===== src/rtl/rvx_reset_conditioner.sv =====
`timescale 1ns/1ps
// Board reset conditioner: synchronises and debounces the push-button, then stretches the SoC reset.
// Latency: 2 sync edges + DEBOUNCE_CYCLES to assert, release debounce + RESET_HOLD_CYCLES to deassert.
// Backpressure: none; the button is sampled every cycle and all outputs come straight from flops.
//
// Ports:
//   clock        system clock, rising edge
//   reset_n      board-level reset (e.g. PLL lock), synchronous, active-low
//   button       raw asynchronous push-button pin
//   soc_reset_n  conditioned SoC reset, active-low, registered
//   button_level debounced pressed level (1 = pressed, after polarity normalisation)
//   reset_event  one-cycle pulse on the edge that starts a button reset
module rvx_reset_conditioner #(
    parameter int DEBOUNCE_CYCLES    = 500000,
    parameter int RESET_HOLD_CYCLES  = 1024,
    parameter bit BUTTON_ACTIVE_HIGH = 1'b1
) (
    input  logic clock,
    input  logic reset_n,
    input  logic button,
    output logic soc_reset_n,
    output logic button_level,
    output logic reset_event
);

    localparam int DW = $clog2(DEBOUNCE_CYCLES + 1);
    localparam int HW = $clog2(RESET_HOLD_CYCLES + 1);

    localparam logic [DW-1:0] DEB_LAST  = DW'(DEBOUNCE_CYCLES - 1);
    localparam logic [HW-1:0] HOLD_LAST = HW'(RESET_HOLD_CYCLES - 1);

    localparam logic [2:0] ST_HOLD         = 3'd0;
    localparam logic [2:0] ST_RUN          = 3'd1;
    localparam logic [2:0] ST_PRESS_QUAL   = 3'd2;
    localparam logic [2:0] ST_PRESSED      = 3'd3;
    localparam logic [2:0] ST_RELEASE_QUAL = 3'd4;

    logic          sync_q1;
    logic          pressed_sync;
    logic [2:0]    state;
    logic [2:0]    state_nxt;
    logic [DW-1:0] deb_cnt;
    logic [DW-1:0] deb_nxt;
    logic [HW-1:0] hold_cnt;
    logic [HW-1:0] hold_nxt;
    logic          state_change;

    // Polarity is normalised before the first flop so everything downstream
    // works in "pressed = 1" terms.
    always_ff @(posedge clock) begin
        if (!reset_n) begin
            sync_q1      <= 1'b0;
            pressed_sync <= 1'b0;
        end else begin
            sync_q1      <= button ^ ~BUTTON_ACTIVE_HIGH;
            pressed_sync <= sync_q1;
        end
    end

    always_comb begin
        state_nxt = state;
        deb_nxt   = deb_cnt;
        hold_nxt  = hold_cnt;
        case (state)
            ST_HOLD: begin
                if (hold_cnt == HOLD_LAST) begin
                    state_nxt = ST_RUN;
                end else begin
                    hold_nxt = hold_cnt + HW'(1);
                end
            end
            ST_RUN: begin
                if (pressed_sync) begin
                    state_nxt = ST_PRESS_QUAL;
                end
            end
            ST_PRESS_QUAL: begin
                if (!pressed_sync) begin
                    state_nxt = ST_RUN;
                end else if (deb_cnt == DEB_LAST) begin
                    state_nxt = ST_PRESSED;
                end else begin
                    deb_nxt = deb_cnt + DW'(1);
                end
            end
            ST_PRESSED: begin
                if (!pressed_sync) begin
                    state_nxt = ST_RELEASE_QUAL;
                end
            end
            ST_RELEASE_QUAL: begin
                if (pressed_sync) begin
                    state_nxt = ST_PRESSED;
                end else if (deb_cnt == DEB_LAST) begin
                    state_nxt = ST_HOLD;
                end else begin
                    deb_nxt = deb_cnt + DW'(1);
                end
            end
            default: begin
                state_nxt = ST_HOLD;
            end
        endcase
    end

    // Both counters restart from zero whenever the FSM enters a new state,
    // so a bounce always forces a full re-qualification.
    assign state_change = (state_nxt != state);

    always_ff @(posedge clock) begin
        if (!reset_n) begin
            state        <= ST_HOLD;
            deb_cnt      <= '0;
            hold_cnt     <= '0;
            soc_reset_n  <= 1'b0;
            button_level <= 1'b0;
            reset_event  <= 1'b0;
        end else begin
            state        <= state_nxt;
            deb_cnt      <= state_change ? '0 : deb_nxt;
            hold_cnt     <= state_change ? '0 : hold_nxt;
            // Outputs are decoded from the next state so they change on the
            // same edge as the transition that causes them.
            soc_reset_n  <= (state_nxt == ST_RUN) || (state_nxt == ST_PRESS_QUAL);
            button_level <= (state_nxt == ST_PRESSED) || (state_nxt == ST_RELEASE_QUAL);
            reset_event  <= (state == ST_PRESS_QUAL) && (state_nxt == ST_PRESSED);
        end
    end

endmodule


===== config.mk =====
export PLATFORM = asap7
export DESIGN_NAME = rvx_reset_conditioner
export DESIGN_NICKNAME = d
export VERILOG_FILES = /design/src/rtl/rvx_reset_conditioner.sv
export SDC_FILE = /design/constraint.sdc
export NUM_CORES = 1
export LEC_CHECK = 0
export BUFFER_PORTS_ARGS = -buffer_cell BUFx4_ASAP7_75t_R
export CAP_MARGIN = 20
export CORE_MARGIN = 1.5
export CORE_UTILIZATION = 60
export CORNER = TC
export DETAILED_ROUTE_END_ITERATION = 10
export PLACE_DENSITY = 0.84
export REMOVE_ABC_BUFFERS = 1
export SLEW_MARGIN = 20
export SYNTH_ARGS = -nofsm -noshare
export SYNTH_HDL_FRONTEND = slang
export SYNTH_SLANG_ARGS = --single-unit

===== constraint.sdc =====
# times in ps, capacitances in fF
create_clock -name clock -period 400 [get_ports clock]
set_input_delay 60 -clock clock [delete_from_list [all_inputs] [get_ports clock]]
set_output_delay 60 -clock clock [all_outputs]
set_load 2 [all_outputs]

Yosys cells after proc, flatten, opt, wreduce, memory -nomap -nowiden
Index checks and enable logic that the tools add are counted.
{"block": "classes", "mux": 12, "reduce_logical": 8, "addsub": 2, "bitwise": 2, "n_eq_ne": 13}
{"operator": "$mux 19", "n": 3}
{"operator": "$pmux 19 s2", "n": 1}
{"operator": "$mux 3", "n": 7}
{"operator": "$add 19x1->19 const B", "n": 1}
{"operator": "$eq 19x19->1 const B", "n": 1}
{"operator": "$pmux 3 s5", "n": 1}
{"operator": "$eq 3x2->1 const B", "n": 4}
{"operator": "$add 11x1->11 const B", "n": 1}
{"operator": "$eq 11x10->1 const B", "n": 1}
{"operator": "$eq 3x1->1 const B", "n": 2}
{"operator": "$eq 3x3->1 const B", "n": 2}
{"operator": "$ne 2x2->1 const B", "n": 2}
{"operator": "$logic_not 3->1", "n": 1}
{"operator": "$ne 3x3->1", "n": 1}
{"operator": "$reduce_and 3->1", "n": 1}
{"operator": "$logic_or 1x1->1", "n": 2}
{"operator": "$not 1->1", "n": 2}
{"operator": "$reduce_and 2->1", "n": 1}
{"operator": "$reduce_bool 2->1", "n": 1}
{"operator": "$reduce_or 2->1", "n": 1}
{"operator": "$logic_and 1x1->1", "n": 1}
{"block": "word_totals", "out_inout_bits": 3, "word_cells": 45, "regBits": 38, "in_bits": 3}

Depth between registers and ports, before layout
Gate-level depths: netlist of the first run.
{"block": "depth", "ltp_word": 6, "depth_mapped": 9, "ltp_nobuf": 6}

Least setup slack after synthesis of the first run
No wires, ideal clock.
{"block": "synth_timing", "path_kind": "register -> register", "start": "register state[2]", "end": "register deb_cnt[14]", "required_ps": 382.8, "setup_time_ps": 17.2, "path_buffers": 3, "synth_period_minus_slack_ps": 306.3, "slack_ps": 93.7, "path_stages_with_launch": 10, "t_arrival_ps": 289.2, "path_cell_list": "DFFHQNx1 BUFx2 INVx1 OR3x1 AO21x1 BUFx2 OR3x1 BUFx2 XOR2x2 AND2x2"}
{"block": "synth_via", "elab_chain_len": 5, "word_cells_on_any_way": 20, "cone_classes": "eq/ne: 7; mux: 9; reduce/logical: 4"}
{"element": "start, declared", "line": "40", "text": "logic [2:0] state;"}
{"element": "start signal, assigned", "line": "119", "text": "state <= state_nxt;"}
{"element": "$mux 3 (on tied branches)", "line": "94, 80"}
{"element": "$mux 3 (on tied branches)", "line": "92, 78"}
{"element": "$pmux 3 s5", "line": "64", "text": "case (state)"}
{"element": "$ne 3x3->1", "line": "108", "text": "assign state_change = (state_nxt != state);"}
{"element": "$reduce_or 2->1 (no line)"}
{"element": "end signal, assigned", "line": "120", "text": "deb_cnt <= state_change ? '0 : deb_nxt;"}
{"element": "end, declared", "line": "42", "text": "logic [DW-1:0] deb_cnt;"}
Parallel ways exist; a longest one is shown, timed or not.
A chain may end at the register's enable or synchronous reset.

Worst setup path in the final report of the first run
{"block": "layout_timing", "start": "register hold_cnt[4]", "end": "register hold_cnt[3]"}
{"block": "layout_via", "elab_chain_len": 5, "word_cells_on_any_way": 7, "cone_classes": "eq/ne: 2; mux: 2; bitwise: 1; reduce/logical: 2"}
{"element": "start, declared", "line": "44", "text": "logic [HW-1:0] hold_cnt;"}
{"element": "start signal, assigned", "line": "121", "text": "hold_cnt <= state_change ? '0 : hold_nxt;"}
{"element": "$eq 11x10->1 (*)", "line": "66", "text": "if (hold_cnt == HOLD_LAST) begin"}
{"element": "$mux 3", "line": "66"}
{"element": "$pmux 3 s5", "line": "64"}
{"element": "$ne 3x3->1", "line": "108"}
{"element": "$reduce_or 2->1 (no line)"}
Every way passes the cells marked *; elsewhere a longest branch is shown, timed or not.

==> impl_metrics.yaml, run 1 <==
timing:
  worst_slew_pin_slew_ps: 87.9
  setup_violations: 0
  grt_setup_unrepaired: "false"
  slew_headroom_pct: 72.5
  fmax_mhz: 2860
  hold_viol: 0
  fin_crit_ps: 349
  clock_skew_ps: 3.94
  hold_ws_ps: 30.8
  fin_setup_tns_ps: 0
  finalMaxSlewViolations: 0
  worst_slack_ps: 50.6
  final.period_utilization_pct: 87.3
critical_path:
  cp.arrival_ps: 398
  cp_num_cells: 7
  startpoint: "hold_cnt[4]"
  cp-end-kind: "flop"
  slowest_stage: "DFFHQNx1"
  max_stage_delay_ps: 71
  rr_endpoint: "hold_cnt[3]"
  r2r_start: "hold_cnt[4]"
  path_buf_inv: 1
  path_cells: "OR4x1 > OR5x1 > NOR3x1 > OR3x1 > AOI21x1 > BUFx6f > OA211x2"
  cpLargestDelayFamily: "simple AND/OR/NAND/NOR gates"
  r2r_slack_ps: 51
  reg2reg_depth: 7
  cp_max_fo: 18
  cp-start-kind: "flop"
  worstSetupPathType: "reg2reg"
  crit_end: "hold_cnt[3]"
  critPathRequiredTime_ps: 449
global_route:
  grt_pass1_vias: 1623
  grt_max_degree: 19
  grt_usage_pct: 5.60
  grt_pass1_wl_um: 669
  globalRouteOverflowTotal: 0
synth:
  ys_seq_area_share_pct: 41.3
  synth_common_cells: "38 x DFFHQNx1, 19 x AND2x2, 17 x OR3x1, 16 x INVx1, 15 x AND3x1"
  synthTopCellsByArea: "DFFHQNx1 41%, AND2x2 6.2%, OR3x1 5.5%, XOR2x2 5.4%, OAI21x1 5.2%"
  ys_async_sr_fraction_pct: 0
  netlist_area_um2: 26.8
  yosysTopAreaCell: "DFFHQNx1"
  avgSynthCellArea_um2: 0.137
  syn_inst: 196
  ys_warn_count: 1
  yosysTopAreaCellShare_pct: 41.3
  synth_ff_type: "DFFHQNx1"
  yosys.cell_count.top_type: "DFFHQNx1"
  synthDistinctLibCells: 25
  ys_ff_latch: 38
status:
  status: "finished, final reports clean"
floorplanning:
  core_um2: 43.0
  dieArea_um2: 93.8
  initial_core_util_pct: 62.3
  die_y_um: 9.68
  die-width_um: 9.68
  pin_count: 6
  rows: 24
placed_design:
  portBuffers: 5
  dp_hpwl_um: 294
  place.gp.congestion: 0.519
  dp_slack_ps: 57.0
  dp.cells: 245
  place_area_um2: 28.5
pwr:
  p_leak_uw: 0.0271
  clkPwrFrac_pct: 27.4
  power_density_nw_per_um2: 6370
  p_sw_share_pct: 22.8
  seqPwrFrac_pct: 65.6
  internal-power_uw: 143
  power_frac_comb_pct: 6.9
  p_sw_uw: 42.0
  ir_drop_v: 0.00130
clocking:
  clockBufferDepth: 2
  root_buffer: "BUFx2"
  holdBufCountCts: 0
  cts_tree: "done"
  clkLatencyLatePin_ps: 51
  path_clk_slew_ps: 31
  clkSinkCount: 38
  h-tree-depth: 2
  post-cts-setup-buffer-count: 0
  cts_buffers: 5
  post_cts_resized: 0
flow_run:
  maxCapViolCount: 0
final_layout:
  fin_cells: 252
  final_nets: 207
  syn_to_final_growth_pct: 8.16
  fill_cells: 230
  fin_area_um2: 29.0
  drive_above_1_share_pct: 31.4
  diodes: 0
detailed_routing:
  wire_per_inst_um: 1.53
  drtPass1Iterations: 2
  vias_per_cell: 6.75
  routed_wl_um: 386
  vias: 1700
  ant_nets: 0
  drc: 0
  drtIter0Drc: 47
hold_path:
  hold_path_class: "in2reg"
==> registers in the layout, indices dropped and copies added, names as in the netlist <==
register      count
deb_cnt          19
pressed_sync      1
soc_reset_n       1
reset_event       1
state             3
button_level      1
sync_q1           1
hold_cnt         11
==> power by group through the flow <==
stage	registers, µW	logic (µW)	clock network (µW)
floorplan	126	10.5	0
global placement	126	11.9	0
detailed placement	126	12.8	0
CTS	121	12.8	51.1
global route	121	13.2	54.1
finish	121	12.8	50.6
==> worst min-delay path by stage <==
stage	start	to	slack, ps	depth (start not counted)
2_1_floorplan	sync_q1	pressed_sync	60	2
3_3_place_gp	sync_q1	pressed_sync	61	2
3_5_place_dp	sync_q1	pressed_sync	61	2
4_1_cts	button	sync_q1	30	2
5_1_grt	button	sync_q1	27	2
6_report	button	sync_q1	31	2
==> layout make-up <==
class,count,area (µm²),share of cell area [%]
Clock buffer,7,0.510,1.76
Sequential cell,38,11.1,38.2
Tap cell,48,1.40,4.83
Inverter,16,0.700,2.41
Multi-Input combinational cell,132,14.2,49.0
Timing Repair Buffer,11,1.09,3.77
==> cell families after synthesis <==
group,share of synthesized area [%]
buffers and inverters,5.66
DFF,41.3
AOI/OAI and AO/OA,11.8
xor gates and xnor gates,8.98
and+or+nand+nor,32.3
==> metrics by stage <==
stage / power, µW / util, %
floorplan: 136 / -
global placement: 138 / 65.8
detailed placement: 139 / 66.2
CTS: 185 / 67.3
global route: 189 / 67.3
finish: 185 / 67.3
==> per-layer routing <==
metal  part of all wire, %  vias to the layer above  wire [µm]  global-route usage [%]
M4                     5.7                       12         22                    1.79
M2                      39                      918        149                    11.6
M6                       0                        0          0                       0
M5                     1.8                        0          7                    1.76
M3                      54                       70        207                    11.9
M1                       -                      700          -                       -
M7                       0                        -          0                       0
==> cell usage in the layout (no fill, tap or decap), types with 6 or more instances in the layout <==
cell type | Yosys | final
OA211x2 | 8 | 8
OAI21x1 | 12 | 12
AND3x1 | 15 | 15
BUFx2 | 8 | 7
XNOR2x2 | 6 | 6
OR4x1 | 10 | 10
OR3x1 | 17 | 17
XOR2x2 | 9 | 9
DFFHQNx1 | 38 | 38
NAND2x1 | 8 | 8
OR5x1 | 6 | 6
INVx1 | 16 | 16
AND2x2 | 19 | 19
(Power assumes the default switching activity.)
==> run 2: changes to the inputs <==
--- a/config.mk
+++ b/config.mk
@@ -5,6 +5,7 @@
 export SDC_FILE = /design/constraint.sdc
 export NUM_CORES = 1
 export LEC_CHECK = 0
+export ABC_AREA = 1
 export BUFFER_PORTS_ARGS = -buffer_cell BUFx4_ASAP7_75t_R
 export CAP_MARGIN = 20
 export CORE_MARGIN = 1.5
==> run 2 against run 1 <==
Via count up 19%. Final cell count up 36%. Register-to-register slack gained 22 ps. Utilization shrank 0.55 points. Largest power group unchanged. Design area grew 35%.
==> impl_metrics.yaml, run 2 <==
timing:
  fmax_mhz: 3060
  hold_viol: 0
  finalMaxSlewViolations: 0
  hold_ws_ps: 25.5
  clock_skew_ps: 5.82
  fin_crit_ps: 327
  final.period_utilization_pct: 81.8
  grt_setup_unrepaired: "false"
  worst_slew_pin_slew_ps: 81.4
  slew_headroom_pct: 74.6
  fin_setup_tns_ps: 0
  setup_violations: 0
final_layout:
  largest-register: "deb_cnt"
  drive_above_1_share_pct: 30.3
  largestRegisters: "deb_cnt: 19 flops, hold_cnt: 11 flops, state: 3 flops"
  syn_to_final_growth_pct: 7.38
  layout_common_cells: "38 x NOR2x1, 38 x DFFHQNx1, 34 x INVx1"
  diodes: 0
  largest_reg_flops: 19
  final_nets: 289
synth:
  ys_ff_latch: 38
  synthTopCellsByArea: "DFFHQNx1 30%, XOR2x2 9.6%, NOR2x1 9.1%, AOI21x1 7.7%, NAND2x1 6.7%"
  synth_xor_area_share_pct: 10.6
  synth_common_cells: "38 x DFFHQNx1, 38 x NOR2x1, 34 x INVx1, 28 x NAND2x1, 24 x AOI21x1"
  synth_ff_type: "DFFHQNx1"
  avgSynthCellArea_um2: 0.131
  synth_compound_area_share_pct: 15.3
  netlist_area_um2: 36.6
  yosysTopAreaCellShare_pct: 30.3
  yosys.area_share.simple_pct: 36.5
  ys_warn_count: 1
  syn_inst: 279
  yosysTopAreaCell: "DFFHQNx1"
  ys_seq_area_share_pct: 30.3
  yosys.area_share.adder_pct: 0
  synthDistinctLibCells: 32
  synth_comb_area_leader: "simple AND/OR/NAND/NOR gates"
  ys_async_sr_fraction_pct: 0
clocking:
  cts_buffers: 5
  path_clk_slew_ps: 39
  clkLatencyLatePin_ps: 55
  post_cts_resized: 0
  root_buffer: "BUFx2"
  post-cts-setup-buffer-count: 0
  cts_tree: "done"
  clockBufferDepth: 2
  h-tree-depth: 2
  clkSinkCount: 38
  holdBufCountCts: 0
global_route:
  grt_max_degree: 31
  globalRouteOverflowTotal: 0
  grt_usage_pct: 5.14
  grt_pass1_vias: 1972
  grt_pass1_wl_um: 783
pwr:
  p_leak_uw: 0.0363
  power_frac_comb_pct: 4.5
  seqPwrFrac_pct: 52.8
  internal-power_uw: 169
  p_sw_share_pct: 21.8
  clkPwrFrac_pct: 42.7
  power_density_nw_per_um2: 5500
  p_sw_uw: 47.0
  ir_drop_v: 0.00209
critical_path:
  cp-end-kind: "flop"
  critPathRequiredTime_ps: 440
  worstSetupPathType: "reg2reg"
  cp-start-kind: "flop"
  max_stage_delay_ps: 84
  reg2reg_depth: 8
  path_buf_inv: 1
  cp.arrival_ps: 367
  path_cells: "NAND2x2 > NOR2x1 > NAND2x1 > OAI21x1 > NAND2x2 > BUFx3 > XNOR2x2 > NOR2x1"
  rr_endpoint: "deb_cnt[0]"
  cp_num_cells: 8
  startpoint: "state[0]"
  r2r_start: "state[0]"
  cp_max_fo: 21
  crit_end: "deb_cnt[0]"
  r2r_slack_ps: 73
  cpLargestDelayFamily: "simple AND/OR/NAND/NOR gates"
  slowest_stage: "DFFHQNx1"
detailed_routing:
  drtIter0Drc: 31
  drc: 0
  wire_per_inst_um: 1.27
  vias: 2023
  ant_nets: 0
  vias_per_cell: 5.90
  routed_wl_um: 437
  drtPass1Iterations: 2
floorplanning:
  rows: 28
  die_y_um: 10.8
  initial_core_util_pct: 62.2
  core_um2: 58.8
  pin_count: 6
  die-width_um: 10.8
  dieArea_um2: 117
flow_run:
  maxCapViolCount: 0
hold_path:
  hold_path_class: "in2reg"
placed_design:
  portBuffers: 5
  dp_hpwl_um: 330
  place.gp.congestion: 0.513
status:
  status: "finished, final reports clean"
## run 2: changes by cell type after synthesis, moves of 13 or more
cell | before | now
XOR2x2 | 9 | 22
NAND2x1 | 8 | 28
INVx1 | 16 | 34
NOR2x1 | 1 | 38
AOI21x1 | 2 | 24
## run 2: power groups by stage
stage	Clock, µW	Combinational (µW)	Sequential [µW]
CTS	92.9	9.73	114
detailed placement	0	9.72	119
global placement	0	9.67	119
global route	96.2	10.1	114
floorplan	0	7.91	119
finish	92.2	9.61	114
## run 2: cell type report
cell class	instances	area (µm²)
Fill cell	300	19.5
Sequential cell	38	11.1
Inverter	37	1.78
Tap cell	56	1.63
Timing Repair Buffer	8	0.831
Multi-Input combinational cell	196	22.8
Clock buffer	8	1.12
## run 2: worst min-delay path by stage
stage | start | end | slack (ps) | cells past startpoint
after floorplan | sync_q1 | pressed_sync | 48 | 1
after global placement | sync_q1 | pressed_sync | 50 | 1
after detailed placement | sync_q1 | pressed_sync | 50 | 1
after CTS | button | sync_q1 | 25 | 2
after global routing | button | sync_q1 | 21 | 2
final | button | sync_q1 | 25 | 2
## run 2: logic make-up after synthesis
family / after synthesis
xor gates and xnor gates: 24
AOI/OAI and AO/OA: 48
buffers and inverters: 45
and+or+nand+nor: 124
DFF: 38
## run 2: through the flow
stage          utilization, %  cells  power (µW)  worst slack (ps)  cell area, µm²
6_report                 66.8    343         216              72.7            39.3
5_1_grt                  66.8    343         220              64.8            39.3
4_1_cts                  66.8    343         217              75.0            39.3
3_5_place_dp             64.9    335         129              81.9            38.1
3_3_place_gp             64.9    335         129              84.0            38.1
2_1_floorplan               -    271         127              19.6            35.7
## run 2: metal layers
layer | global-route usage (%) | part of all wire (%) | up-vias | wire, µm
M7 | 0 | 0 | - | 0
M6 | 0 | 0 | 0 | 0
M2 | 10.8 | 41 | 1092 | 178
M5 | 1.17 | 1.6 | 0 | 7
M3 | 11.0 | 53 | 45 | 230
M1 | - | - | 878 | -
M4 | 1.74 | 4.6 | 8 | 20
==> run 3: changes to the inputs <==
--- a/config.mk
+++ b/config.mk
@@ -5,7 +5,7 @@
 export SDC_FILE = /design/constraint.sdc
 export NUM_CORES = 1
 export LEC_CHECK = 0
-export ABC_AREA = 1
+export ABC_AREA = 0
 export BUFFER_PORTS_ARGS = -buffer_cell BUFx4_ASAP7_75t_R
 export CAP_MARGIN = 20
 export CORE_MARGIN = 1.5
==> constraint.sdc (replaced) <==
# times in ps, capacitances in fF
create_clock -name clock -period 330 [get_ports clock]
set_input_delay 49.5 -clock clock [delete_from_list [all_inputs] [get_ports clock]]
set_output_delay 49.5 -clock clock [all_outputs]
set_load 2 [all_outputs]
==> run 3 against run 2 <==
Via count decreased by 13%. Final cell count shrank 24%. Register-to-register slack worse by 61 ps. First-iteration DRC count rose by 71%. Clock-buffer cell count shrank 1. Sequential cell count is the same. Sequential share of layout area up 9.0 points. Combinational power up 140%. Critical path type unchanged. Maximum frequency is 2.7% higher. Wire length is 7.1% lower. Critical endpoint is now deb_cnt[10]. Largest power group unchanged.
==> impl_metrics.yaml, run 3 (same netlist as run 1, synthesis figures left out) <==
global_route:
  grt_pass1_wl_um: 684
  grt_usage_pct: 5.75
  grt_pass1_vias: 1670
  grt_max_degree: 20
  globalRouteOverflowTotal: 0
clocking:
  clockBufferDepth: 2
  clkSinkCount: 38
  clkLatencyLatePin_ps: 52
  h-tree-depth: 2
  cts_tree: "done"
  cts_buffers: 5
  root_buffer: "BUFx2"
  path_clk_slew_ps: 33
floorplanning:
  initial_core_util_pct: 62.3
  rows: 24
  die_y_um: 9.68
  die-width_um: 9.68
  pin_count: 6
  dieArea_um2: 93.8
  core_um2: 43.0
placed_design:
  portBuffers: 5
  dp_hpwl_um: 301
  place_area_um2: 29.1
  place.gp.congestion: 0.552
  dp_slack_ps: 17.3
critical_path:
  cp.arrival_ps: 367
  r2r_slack_ps: 11
  worstSetupPathType: "reg2reg"
  r2r_start: "hold_cnt[1]"
  cp-start-kind: "flop"
  critPathRequiredTime_ps: 379
  reg2reg_depth: 7
  cp-end-kind: "flop"
  rr_endpoint: "deb_cnt[10]"
  cp_max_fo: 19
timing:
  worst_slack_ps: 11.2
  worst_slew_pin_slew_ps: 83.1
  fin_crit_ps: 319
  finalMaxSlewViolations: 0
  clock_skew_ps: 4.77
  fin_setup_tns_ps: 0
  hold_viol: 0
  setup_violations: 0
  slew_headroom_pct: 74.0
  fmax_mhz: 3140
  final.period_utilization_pct: 96.6
  grt_setup_unrepaired: "false"
pwr:
  power_density_nw_per_um2: 7730
  power_frac_comb_pct: 9.8
  ir_drop_v: 0.00138
  p_leak_uw: 0.0287
  p_total_uw: 230
  internal-power_uw: 177
  clkPwrFrac_pct: 26.9
  seqPwrFrac_pct: 63.3
  p_sw_uw: 52.9
  p_sw_share_pct: 23.0
final_layout:
  syn_to_final_growth_pct: 11.2
  largestRegisters: "deb_cnt: 19 flops, hold_cnt: 11 flops, state: 3 flops"
  diodes: 0
  drive_above_1_share_pct: 34.6
  final_common_cell: "DFFHQNx1"
  layout_common_cells: "38 x DFFHQNx1, 19 x AND2x2, 17 x OR3x1"
  largest_reg_flops: 19
  largest-register: "deb_cnt"
  fin_area_um2: 29.8
  final_nets: 217
flow_run:
  maxCapViolCount: 0
hold_path:
  holdCritStartpoint: "button"
  hold_path_depth: 2
  hold_path_class: "in2reg"
  worstHoldEndpoint: "sync_q1"
detailed_routing:
  drtPass1Iterations: 4
  wire_per_inst_um: 1.55
  vias_per_cell: 6.69
  vias: 1754
  drc: 0
  routed_wl_um: 406
  ant_nets: 0
  drtIter0Drc: 53
status:
  status: "finished, final reports clean"
## run 3: cell count changes in the layout (fill, tap and decap cells not counted), moves of 9 or more
cell	previous run	this run
OR3x1	5	17
NOR2x2	12	0
INVx1	34	16
OR4x1	1	10
NOR2x1	38	1
AOI21x1	24	2
AND3x1	4	15
BUFx3	2	16
NAND2x1	28	8
XOR2x2	22	9
## run 3: per-layer routing
layer | vias to the layer above | GRT usage [%] | wire length (µm)
M2 | 952 | 11.7 | 155
M3 | 70 | 12.4 | 218
M7 | - | 0 | 0
M4 | 12 | 1.79 | 22
M6 | 0 | 0 | 0
M5 | 0 | 1.86 | 10
M1 | 720 | - | -
## run 3: stage by stage
stage / cells / hold slack, ps / utilization [%]
floorplan: 186 / 55.5 / -
global placement: 253 / 62.2 / 67.6
detailed placement: 253 / 62.7 / 67.6
CTS: 260 / 18.4 / 68.8
global route: 262 / 15.9 / 69.2
finish: 262 / 20.4 / 69.2
## run 3: repair_timing
item,CTS,global route
setup buffers,0,2
hold buffers,0,0
endpoints found under the setup margin,0,1
resized for setup,0,0
## run 3: critical path: stages (launching register included)
cell	delay [ps]
DFFHQNx1	67
OR4x1	47
OR5x1	65
NOR3x1	24
OR3x1	22
AOI21x1	11
BUFx3	32
OA211x2	45
## run 3: power groups by stage
stage	sequential, µW	combinational (µW)	clock [µW]
after global routing	146	23.6	66.0
after global placement	152	16.9	0
final	146	22.6	62.0
after CTS	146	17.6	63.1
after floorplan	152	12.8	0
after detailed placement	152	17.5	0
## run 3: layout make-up
class	instances	area, µm²
timing repair buffer	21	1.91
inverter	16	0.700
fill	211	13.2
tap	48	1.40
sequential	38	11.1
clock buffer	7	0.510
multi-input combinational	132	14.2
## run 3: how the worst max path moves through the flow
stage / start / endpoint / slack, ps
2_1_floorplan: hold_cnt[0] / deb_cnt[10] / -15
3_3_place_gp: hold_cnt[2] / deb_cnt[12] / 24
3_5_place_dp: hold_cnt[2] / deb_cnt[12] / 17
4_1_cts: hold_cnt[2] / deb_cnt[15] / 9
5_1_grt: hold_cnt[1] / deb_cnt[10] / 1
6_report: hold_cnt[1] / deb_cnt[10] / 11
